$ cat src/rtl/core_bus_port.sv
// core_bus_port: core-side request FIFO and request/grant initiator for the shared RAM bus
module core_bus_port #(
  parameter int FIFO_DEPTH = 2,
  parameter int ADDR_W = 9,
  parameter int DATA_W = 8,
  parameter int TIMEOUT = 16
) (
  input  logic              clk,
  input  logic              reset,
  input  logic              cpu_req_valid,
  output logic              cpu_req_ready,
  input  logic              cpu_req_write,
  input  logic [ADDR_W-1:0] cpu_req_addr,
  input  logic [DATA_W-1:0] cpu_req_wdata,
  output logic              cpu_resp_valid,
  output logic              cpu_resp_write,
  output logic [DATA_W-1:0] cpu_resp_data,
  output logic              cpu_resp_err,
  output logic              bus_request,
  input  logic              bus_grant,
  output logic              bus_rw,
  output logic [ADDR_W-1:0] bus_address,
  output logic [DATA_W-1:0] bus_data_out,
  input  logic [DATA_W-1:0] bus_data_in,
  input  logic              bus_rvalid
);
  localparam int AW = $clog2(FIFO_DEPTH);
  localparam int PW = AW + 1;
  localparam int CW = $clog2(TIMEOUT);
  localparam int EW = 1 + ADDR_W + DATA_W;
  typedef enum logic [1:0] {IDLE, REQ, WAIT_DATA} state_t;
  state_t state, state_nxt;
  logic [EW-1:0] mem [FIFO_DEPTH];
  logic [PW-1:0] wr_ptr, rd_ptr, wr_inc, rd_inc, rd_one, count;
  logic [CW-1:0] cnt;
  logic full, empty, push, grant, avail, timeout;
  logic [EW-1:0] head, next_head, in_entry;
  logic req_d, rw_d, resp_valid_d, resp_write_d, resp_err_d;
  logic [ADDR_W-1:0] addr_d;
  logic [DATA_W-1:0] wdata_d, resp_data_d;
  assign full = (wr_ptr[AW] != rd_ptr[AW]) && (wr_ptr[AW-1:0] == rd_ptr[AW-1:0]);
  assign empty = wr_ptr == rd_ptr;
  assign cpu_req_ready = !full;
  assign push = cpu_req_valid && !full;
  assign grant = state == REQ && bus_request && bus_grant;
  assign wr_inc = wr_ptr + PW'(push);
  assign rd_inc = rd_ptr + PW'(grant);
  assign rd_one = rd_ptr + PW'(1);
  assign count = wr_ptr - rd_ptr;
  assign avail = wr_inc != rd_inc;
  assign in_entry = {cpu_req_write, cpu_req_addr, cpu_req_wdata};
  assign head = mem[rd_ptr[AW-1:0]];
  assign next_head = count > PW'(1) ? mem[rd_one[AW-1:0]] : in_entry;
  assign timeout = cnt == CW'(TIMEOUT - 1);
  always_ff @(posedge clk or posedge reset)
    if (reset) state <= IDLE;
    else state <= state_nxt;
  always_comb begin
    state_nxt = state;
    case (state)
      IDLE:      state_nxt = empty ? IDLE : REQ;
      REQ:       if (grant) state_nxt = head[EW-1] ? (avail ? REQ : IDLE) : WAIT_DATA;
      WAIT_DATA: if (bus_rvalid || timeout) state_nxt = avail ? REQ : IDLE;
      default:   state_nxt = IDLE;
    endcase
  end
  always_comb begin
    req_d = 1'b0;
    {rw_d, addr_d, wdata_d} = {bus_rw, bus_address, bus_data_out};
    resp_valid_d = 1'b0;
    resp_write_d = cpu_resp_write;
    resp_err_d = cpu_resp_err;
    resp_data_d = cpu_resp_data;
    if (state == REQ) begin
      if (!grant || (head[EW-1] && avail)) begin
        req_d = 1'b1;
        {rw_d, addr_d, wdata_d} = grant ? next_head : head;
      end
      if (grant && head[EW-1]) {resp_valid_d, resp_write_d, resp_err_d, resp_data_d} = {3'b110, {DATA_W{1'b0}}};
    end else if (state == WAIT_DATA && (bus_rvalid || timeout)) begin
      resp_valid_d = 1'b1;
      resp_write_d = 1'b0;
      resp_err_d = !bus_rvalid;
      resp_data_d = bus_rvalid ? bus_data_in : {DATA_W{1'b1}};
    end
  end
  always_ff @(posedge clk or posedge reset) begin
    if (reset) begin
      wr_ptr <= '0;
      rd_ptr <= '0;
      cnt <= '0;
      bus_request <= 1'b0;
      bus_rw <= 1'b0;
      bus_address <= '0;
      bus_data_out <= '0;
      cpu_resp_valid <= 1'b0;
      cpu_resp_write <= 1'b0;
      cpu_resp_err <= 1'b0;
      cpu_resp_data <= '0;
    end else begin
      wr_ptr <= wr_inc;
      rd_ptr <= rd_inc;
      cnt <= state == WAIT_DATA ? cnt + 1'b1 : '0;
      bus_request <= req_d;
      bus_rw <= rw_d;
      bus_address <= addr_d;
      bus_data_out <= wdata_d;
      cpu_resp_valid <= resp_valid_d;
      cpu_resp_write <= resp_write_d;
      cpu_resp_err <= resp_err_d;
      cpu_resp_data <= resp_data_d;
    end
  end
  always_ff @(posedge clk)
    if (push) mem[wr_ptr[AW-1:0]] <= in_entry;
endmodule
$ cat config.mk
export PLATFORM = ihp-sg13g2
export DESIGN_NAME = core_bus_port
export DESIGN_NICKNAME = d
export VERILOG_FILES = /design/src/rtl/core_bus_port.sv
export SDC_FILE = /design/constraint.sdc
export NUM_CORES = 1
export LEC_CHECK = 0
export BUFFER_PORTS_ARGS = -buffer_cell sg13g2_buf_2
export CAP_MARGIN = 20
export CORE_MARGIN = 22
export CORE_UTILIZATION = 55
export DETAILED_ROUTE_END_ITERATION = 7
export PLACE_DENSITY_LB_ADDON = 0.1
export SLEW_MARGIN = 5
export SYNTH_ARGS = -nofsm -noshare
export SYNTH_HDL_FRONTEND = slang
export SYNTH_SLANG_ARGS = --single-unit
$ cat constraint.sdc
create_clock -name clk -period 1.58 [get_ports clk]
set_input_delay 0.316 -clock clk [delete_from_list [all_inputs] [get_ports clk]]
set_output_delay 0.316 -clock clk [all_outputs]
set_load 0.1 [all_outputs]
Yosys cells after proc, flatten, opt, wreduce, memory -nomap -nowiden
Memory sizes are Yosys's and may differ from the RTL's.
Cells that the tools add are included.
- flip-flop bits (word level): 40
- bits in writable memories: 36
- input port bits: 31
- output and inout bits: 31
- word-level logic and storage cells: 72
- memories: 1
- memories (name ; words ; bits a word ; rd ports ; clocked after Yosys merged registers in ; write ports ; RTL line ; source):
    mem ; 2 ; 18 ; 2 ; 0 ; 1 ; 33 ; logic [EW-1:0] mem [FIFO_DEPTH];
- add/sub/neg operators: 5
- order comparisons: 1
- equality and inequality tests: 10
- mux-type cells: 26
- reductions and logical operators: 17
- operators with widths (operator ; count):
    two-way mux 18 bit ; 2
    two-way mux 8 bit ; 4
    two-way mux 1 bit ; 15
    logical AND 1 bit ; 7
    two-way mux 2 bit ; 3
    case mux 2 bit (3 select lines) ; 1
    AND reduction 2 bit ; 3
    adder 2 x 1 -> 2 bit ; 2
    adder 4 x 1 -> 4 bit, second input constant ; 1
    == test 4 bit, second input constant ; 1
    two-way mux 4 bit ; 1
    inequality test 2 bit, second input constant ; 2
    zero test 1 bit ; 3
    == test 2 x 1 -> 1 bit, second input constant ; 1
    == test 2 bit ; 1
    == test 2 bit, second input constant ; 1
    > comparator 2 x 1 -> 1 bit, second input constant ; 1
    zero test 2 bit ; 1
    logical OR 1 bit ; 2
    inequality test 2 x 1 -> 1 bit, second input constant ; 1
    inequality test 2 bit ; 1
    nonzero test 2 bit ; 1
    subtractor 2 bit ; 1
    adder 1 bit, second input constant ; 1
    2 further kinds ; 2

Depth between registers and ports, before layout
Gate-level depths: netlist (run 1).
- depth in word-level cells: 10
- mapped depth: 9
- gate-level depth less buffers: 6

Worst setup path before layout (run 1)
OpenSTA, ideal clock, no wires.
- path kind: register to register
- from: reg bus_request
- to: reg bus_address[0]
- setup time: 126 ps
- data arrival time: 1460 ps
- required time: 1454 ps
- slack: -6 ps
- stages on the path, launching flop included: 9
- path buffers: 2
- period minus slack after synthesis: 1586 ps
- path through: dfrbpq_1 nand2_1 nor3_1 nand3b_1 a22oi_1 a21oi_1 buf_4 buf_8 mux2_1
- cells in the longest elaborated chain, start to end: 7
- elaborated cells on any way between the ends: 9
- classes of those cells: 1 x add/sub; 1 x eq/ne; 1 x mux; 6 x reduce/logical
- ends and longest elaborated chain (what ; RTL line ; source):
    from (decl) ; 19 ; output logic bus_request,
    from (signal assigned) ; 104 ; bus_request <= req_d;
    logical AND 1 bit (*) (2 in series) ; 45 ; assign grant = state == REQ && bus_request && bus_grant;
    adder 2 x 1 -> 2 bit ; 47 ; assign rd_inc = rd_ptr + PW'(grant);
    inequality test 2 bit ; 50 ; assign avail = wr_inc != rd_inc;
    logical AND 1 bit ; 75 ; if (!grant || (head[EW-1] && avail)) begin
    logical OR 1 bit ; 75 ;
    AND reduction 2 bit (no line) ; - ;
    to (signal assigned) ; 106 ; bus_address <= addr_d;
    to (decl) ; 22 ; output logic [ADDR_W-1:0] bus_address,
Every way passes the cells marked *; elsewhere a longest branch is shown, timed or not.
A chain may end at the register's enable or synchronous reset.

Worst setup path after layout (run 1)
- from: reg state[0]
- to: reg bus_data_out[5]
- cells in the longest elaborated chain, start to end: 8
- elaborated cells on any way between the ends: 10
- classes of those cells: 1 x add/sub; 2 x eq/ne; 1 x mux; 6 x reduce/logical
- ends and longest elaborated chain (what ; RTL line ; source):
    from (decl) ; 32 ; state_t state, state_nxt;
    from (signal assigned) ; 57 ; else state <= state_nxt;
    == test 2 x 1 -> 1 bit (*) ; 45, 74 ;
    logical AND 1 bit (2 in series) ; 45 ;
    adder 2 x 1 -> 2 bit ; 47 ;
    inequality test 2 bit ; 50 ;
    logical AND 1 bit ; 75 ;
    logical OR 1 bit ; 75 ;
    AND reduction 2 bit (no line) ; - ;
    to (signal assigned) ; 107 ; bus_data_out <= wdata_d;
    to (decl) ; 23 ; output logic [DATA_W-1:0] bus_data_out,
Marked as above.

==> results of run 1 <==
state kept, by name, indices dropped and copies added (netlist names):
register and flops:
cnt 4, cpu_resp_err 1, bus_request 1, bus_data_out 8, cpu_resp_valid 1, cpu_resp_write 1, mem 36, rd_ptr 2
cpu_resp_data 8, bus_address 9, state 2, wr_ptr 2, bus_rw 1
metal layers:
layer,vias up,part of all wire [%]
Metal5,-,0
Metal4,0,3.2
Metal3,87,44
Metal2,1464,53
Metal1,1698,-
path summary, 6_finish.rpt:
kind / from / to / slack [ns] / cells after the start
min in group asynchronous: reset / state[1] / 0.35 / 2
min reg2reg: cnt[0] / cnt[0] / 0.29 / 1
max in group asynchronous: reset / cpu_resp_data[1] / 0.93 / 4
max reg2reg: state[0] / bus_data_out[5] / 0.11 / 9
min: cpu_req_wdata[1] / mem[0][1] / 0.18 / 3
max: state[0] / bus_data_out[5] / 0.11 / 9
power by group through the flow:
stage | combinational, W | sequential [W] | clock (W)
after global placement | 0.00478 | 0.00430 | 0
after floorplan | 0.00253 | 0.00546 | 0
after CTS | 0.00492 | 0.00429 | 0.00141
final | 0.00490 | 0.00429 | 0.00138
after global routing | 0.00526 | 0.00436 | 0.00149
after detailed placement | 0.00490 | 0.00431 | 0
layout make-up:
cell class	instances	area, sq um	share of cell area, %
Sequential cell	76	3720	43.3
Multi-Input combinational cell	271	2960	34.4
Timing Repair Buffer	115	1030	11.9
Clock buffer	28	472	5.49
Tie cell	36	261	3.04
Inverter	24	131	1.52
Clock inverter	4	21.8	0.253
kinds of logic after synthesis:
family / count (synthesis) / synth area share (%)
buffers and inverters: 49 / 5.24
AO/OA/AOI/OAI: 103 / 14.9
multiplexers: 39 / 10.0
XOR/XNOR: 9 / 1.85
flip-flops: 76 / 52.7
AND/OR/NAND/NOR: 120 / 15.2
other: 1 / 0.103
stage by stage:
step | hold WS (ns) | cells | power, W | setup slack [ns] | instance area, sq um
CTS | 0.164 | 554 | 0.0106 | 0.112 | 8590
detailed placement | 0.284 | 522 | 0.00922 | 0.0221 | 8100
global route | 0.141 | 554 | 0.0111 | 0.00400 | 8600
global placement | 0.283 | 522 | 0.00908 | 0.0707 | 8100
floorplan | 0.267 | 432 | 0.00799 | 0.171 | 7320
finish | 0.176 | 554 | 0.0106 | 0.112 | 8600
worst min-delay path, cell delays in order:
cell	delay (ns)
buf_2	0.06
inv_1	0.04
o21ai_1	0.06
placed cells by master, fill, tap and decap left out, types with 2 or more instances in the layout:
master,n
nand3b_1,18
mux2_1,39
inv_1,28
nand2b_1,37
a221oi_1,19
buf_4,2
nor2b_1,2
nand2_1,31
xor2_1,2
nor3_1,2
buf_8,20
dfrbpq_1,75
and2_1,2
nand2_2,2
a21oi_1,29
o21ai_1,50
buf_2,65
nor2_1,20
xnor2_1,7
buf_1,56
a21o_1,2
tiehi,36
a22oi_1,3
nand3_1,3
==> flow_summary.toml, run 1 <==
[cts]
clk_latency_ns = 0.34
cts.sinks = 76
cts_tree = "built"
htree_levels = 4
cts_root_buffer = "buf_4"
cts_setup_buffers = 0
path_clk_slew_ns = 0.03
numCtsBuffers = 17
clockBufferDepth = 2
cts.repair.resized = 0
holdBufCountCts = 0

[drt]
vias = 3249
wl_per_cell_um = 24.2
metal3_length_um = 5850
drtIter0Drc = 198
drc = 0
drt-metal2-wl_um = 7140
drt_wl_total_um = 13400
viasPerCell = 5.86
ant_nets = 0
dr.pass1.iters = 4
metal4_length_um = 425

[logic_synthesis]
yosys.area.top_type = "dfrbpq_1"
synthCells = 397
yosysSeqAreaShare_pct = 52.7
synth_warnings = 1
synth.area.top_cells = "dfrbpq_1 (53%), mux2_1 (10%), o21ai_1 (6.4%), nand2b_1 (4.8%), a221oi_1 (3.9%)"
ys_types = 27
syn_area_per_cell_sq_um = 17.8
synthFlopType = "dfrbpq_1"
synth_top_area_share_pct = 52.7
synth_commonest_cells = "dfrbpq_1 (76), o21ai_1 (50), mux2_1 (39)"
synth.most_common_cell = "dfrbpq_1"
synth_area_sq_um = 7060
ys_ff_latch = 76

[grt]
grtUsagemetal2_pct = 19.8
grt_pass1_wl_um = 21400
busiest_layer = "Metal2"
gr-usage-all-layers_pct = 7.78
grt_pass1_vias = 3406
antenna_found_initial = 0
use_metal3_pct = 12.0
grt_remaining_overflow = 0
grt_use_metal4_pct = 0.284
grt_max_degree = 17

[sta]
min_period_ns = 1.47
worst_pin_slew_ns = 0.265
drv_fanout = 1
slew_viol_final = 0
setup_tns_ns = 0
max_slew_margin_pct = 89.4
period_share_pct = 92.9
fmax_ghz = 0.681
rsz0062_at_grt = "false"
skew_ns = 0.00638
finalSetupViolCount = 0
hold_viol = 0

[critical_path]
path_buf_inv = 3
end_kind = "flip-flop"
crit_top_cell = "buf_1"
crit_type = "flip-flop to flip-flop"
start_kind = "flip-flop"
crit_chain = "nor2b_2 > nand2_2 > buf_1 > buf_1 > buf_1 > nand2b_1 > o21ai_1 > a221oi_1 > mux2_1"
worstPathRequired_ns = 1.80
crit_family = "buffers and inverters"
path_max_fanout = 7
critPathArrivalTime_ns = 1.69
slowest_delay_ns = 0.22
critPathSlowestCell = "dfrbpq_1"

[floorplanning]
die_area_sq_um = 24700
row_count = 29
start_util_pct = 57.1
pin_count = 62
core-area_sq_um = 12400
n_tap_cell = 0
die_w_um = 157
die_h_um = 157

[finish]
drive_above_1_share_pct = 16.4
finish.utilization_pct = 69.5
antenna_cells = 0
fillers = 600
area_growth_pct = 21.7
fin_nets = 572

[worst_hold_path]
hold_class = "input pin to flip-flop"

[pwr]
swShare_pct = 37.3
combPwrFrac_pct = 46.4
seqPwrFrac_pct = 40.6
leakage_nw = 288
clkPwrFrac_pct = 13.0
p_switching_w = 0.00394
powerDensity_nw_per_um2 = 1230
vdd_drop_max_mv = 17.6
intPower_w = 0.00663

[place]
io_buffer_count = 61
gp_congestion = 0.505
dp_hpwl_um = 10500

[outcome]
violations = "max-fanout violations"
outcome = "finished with violations"

[flow_run]
maxCapViolations = 0
(Power assumes the default switching activity.)
==> run 2, diff against run 1 <==
- BUFFER_PORTS_ARGS: -buffer_cell sg13g2_buf_2 -> unset
- DONT_BUFFER_PORTS: unset -> 1
==> run 2 against run 1 <==
  * Flip-flop and latch count unchanged
  * Largest power group is now sequential cells
  * The run still ends with max-fanout violations unresolved
  * Setup slack better by 0.017 ns
  * Total power down 4.7%
  * Highest routed layer unchanged
  * Register-to-register slack better by 0.02 ns
  * Largest cell class unchanged
  * Non-clock buffer count down 59
  * Sequential share of layout area up 3.4 points
  * Core utilization down 5.0 points
  * Critical path depth down 1
  * Hold slack worse by 0.092 ns
==> flow_summary.toml, run 2 (same netlist as run 1, synthesis figures left out) <==
[outcome]
outcome = "finished with violations"
violations = "max-fanout violations"

[critical_path]
critPathSlowestCell = "dfrbpq_1"
r2r_setup_slack_ns = 0.13
path_max_fanout = 7
slowest_delay_ns = 0.25
r2r_start = "rd_ptr[0]"
r2r_cells = 8
end_kind = "flip-flop"
critPathArrivalTime_ns = 1.67
crit_family = "buffers and inverters"
start_kind = "flip-flop"
r2r-end = "bus_address[2]"
crit_chain = "nor2b_1 > xnor2_1 > buf_2 > nand2_2 > buf_1 > o21ai_1 > a221oi_1 > mux2_1"
path_buf_inv = 2
crit_type = "flip-flop to flip-flop"
worstPathRequired_ns = 1.80
startpoint = "rd_ptr[0]"

[floorplanning]
n_tap_cell = 0
start_util_pct = 57.1
die_area_sq_um = 24700
row_count = 29
die_h_um = 157
core-area_sq_um = 12400
die_w_um = 157
pin_count = 62

[place]
gp_congestion = 0.503
dp_hpwl_um = 9790
io_buffer_count = 0

[drt]
dr.pass1.iters = 4
drtIter0Drc = 199
vias = 2965
metal4_length_um = 209
metal3_length_um = 5620
wl_per_cell_um = 26.2
drt_wl_total_um = 12700
ant_nets = 0
drc = 0
drt-metal2-wl_um = 6840
viasPerCell = 6.13
routed.top_layer = "Metal4"

[sta]
period_share_pct = 91.9
worst_pin_slew_ns = 0.461
slew_viol_final = 0
min_period_ns = 1.45
skew_ns = 0.00235
fmax_ghz = 0.689
hold_viol = 0
finalSetupViolCount = 0
setup_tns_ns = 0
max_slew_margin_pct = 81.6
rsz0062_at_grt = "false"
drv_fanout = 1

[worst_hold_path]
holdPathStages = 2
hold_path_startpoint = "cpu_req_addr[8]"
hold_class = "input pin to flip-flop"
hold_end = "mem[1][16]"

[pwr]
combPwrFrac_pct = 32.2
seqPwrFrac_pct = 55.3
powerDensity_nw_per_um2 = 1260
vdd_drop_max_mv = 15.4
intPower_w = 0.00627
p_switching_w = 0.00381
total_power_w = 0.0101
clkPwrFrac_pct = 12.6
leakage_nw = 316
swShare_pct = 37.8

[grt]
grt_remaining_overflow = 0
antenna_found_initial = 0
grt_pass1_vias = 3021
grt_max_degree = 17
gr-usage-all-layers_pct = 7.26
grt_pass1_wl_um = 19900

[finish]
area_growth_pct = 13.0
fillers = 642
most-common-layout-cells = "dfrbpq_1 (75), o21ai_1 (50), buf_1 (45), mux2_1 (39), nand2b_1 (37)"
final_common_cell = "dfrbpq_1"
finish.utilization_pct = 64.5
drive_above_1_share_pct = 6.82
antenna_cells = 0
multiInputGateArea_sq_um = 2970
regArea_sq_um = 3720
largest_reg_flops = 36
fin_nets = 513

[cts]
cts.sinks = 76
clockBufferDepth = 2
clk_latency_ns = 0.34
holdBufCountCts = 0
htree_levels = 4
cts_root_buffer = "buf_4"
numCtsBuffers = 17
cts_tree = "built"
path_clk_slew_ns = 0.03

[flow_run]
maxCapViolations = 0
## run 2: changes by cell type in the layout (fill, tap and decap cells not counted)
cell and delta:
a21oi_2 +1, buf_2 -59, buf_8 -1, buf_4 +1, a21oi_1 -1, buf_1 -11
## run 2: metal layers
metal,global-route usage [%],vias to the layer above
Metal2,18.6,1342
Metal1,-,1573
Metal3,11.3,50
Metal4,0.0569,0
Metal5,0,-
## run 2: how the worst max path moves through the flow
stage | cells past startpoint | endpoint | slack [ns]
after global routing | 7 | bus_data_out[5] | 0.03
after global placement | 7 | bus_address[3] | 0.05
final | 8 | bus_address[2] | 0.13
after floorplan | 8 | bus_address[0] | 0.17
after detailed placement | 7 | bus_address[3] | -0.01
after CTS | 7 | bus_address[4] | 0.03
## run 2: final cells by class
class                   count  share of cell area [%]
clock buffers              17                    4.91
clock inverters             4                   0.273
inverters                  24                    1.64
multi-input cells         271                    37.2
flip-flops and latches     76                    46.7
tie cells                  36                    3.27
repair buffers             56                    6.03
## run 2: power groups by stage
stage	Combinational, W	Sequential (W)	Clock (W)
2_1_floorplan	0.00253	0.00546	0
4_1_cts	0.00319	0.00560	0.00129
5_1_grt	0.00356	0.00567	0.00136
3_3_place_gp	0.00310	0.00559	0
3_5_place_dp	0.00319	0.00561	0
6_report	0.00324	0.00557	0.00127
## run 2: what timing repair did
| item | CTS | global route |
|---|---|---|
| resized for setup | 0 | 1 |
| setup buffers | 0 | 2 |
| endpoints found under the setup margin | 0 | 18 |
## run 2: per-stage QoR
step | setup WS, ns | hold slack [ns] | instance area (sq um) | instances
2_1_floorplan | 0.171 | 0.267 | 7320 | 432
3_3_place_gp | 0.0465 | 0.282 | 7540 | 461
3_5_place_dp | -0.00991 | 0.289 | 7540 | 461
4_1_cts | 0.0307 | 0.0791 | 7960 | 482
5_1_grt | 0.0266 | 0.0684 | 7980 | 484
6_report | 0.128 | 0.0847 | 7980 | 484
## run 2: worst register-to-register path, stage by stage, from the launching register on
cell	delay (ns)
dfrbpq_1	0.25
nor2b_1	0.19
xnor2_1	0.13
buf_2	0.13
nand2_2	0.08
buf_1	0.16
o21ai_1	0.15
a221oi_1	0.11
mux2_1	0.13
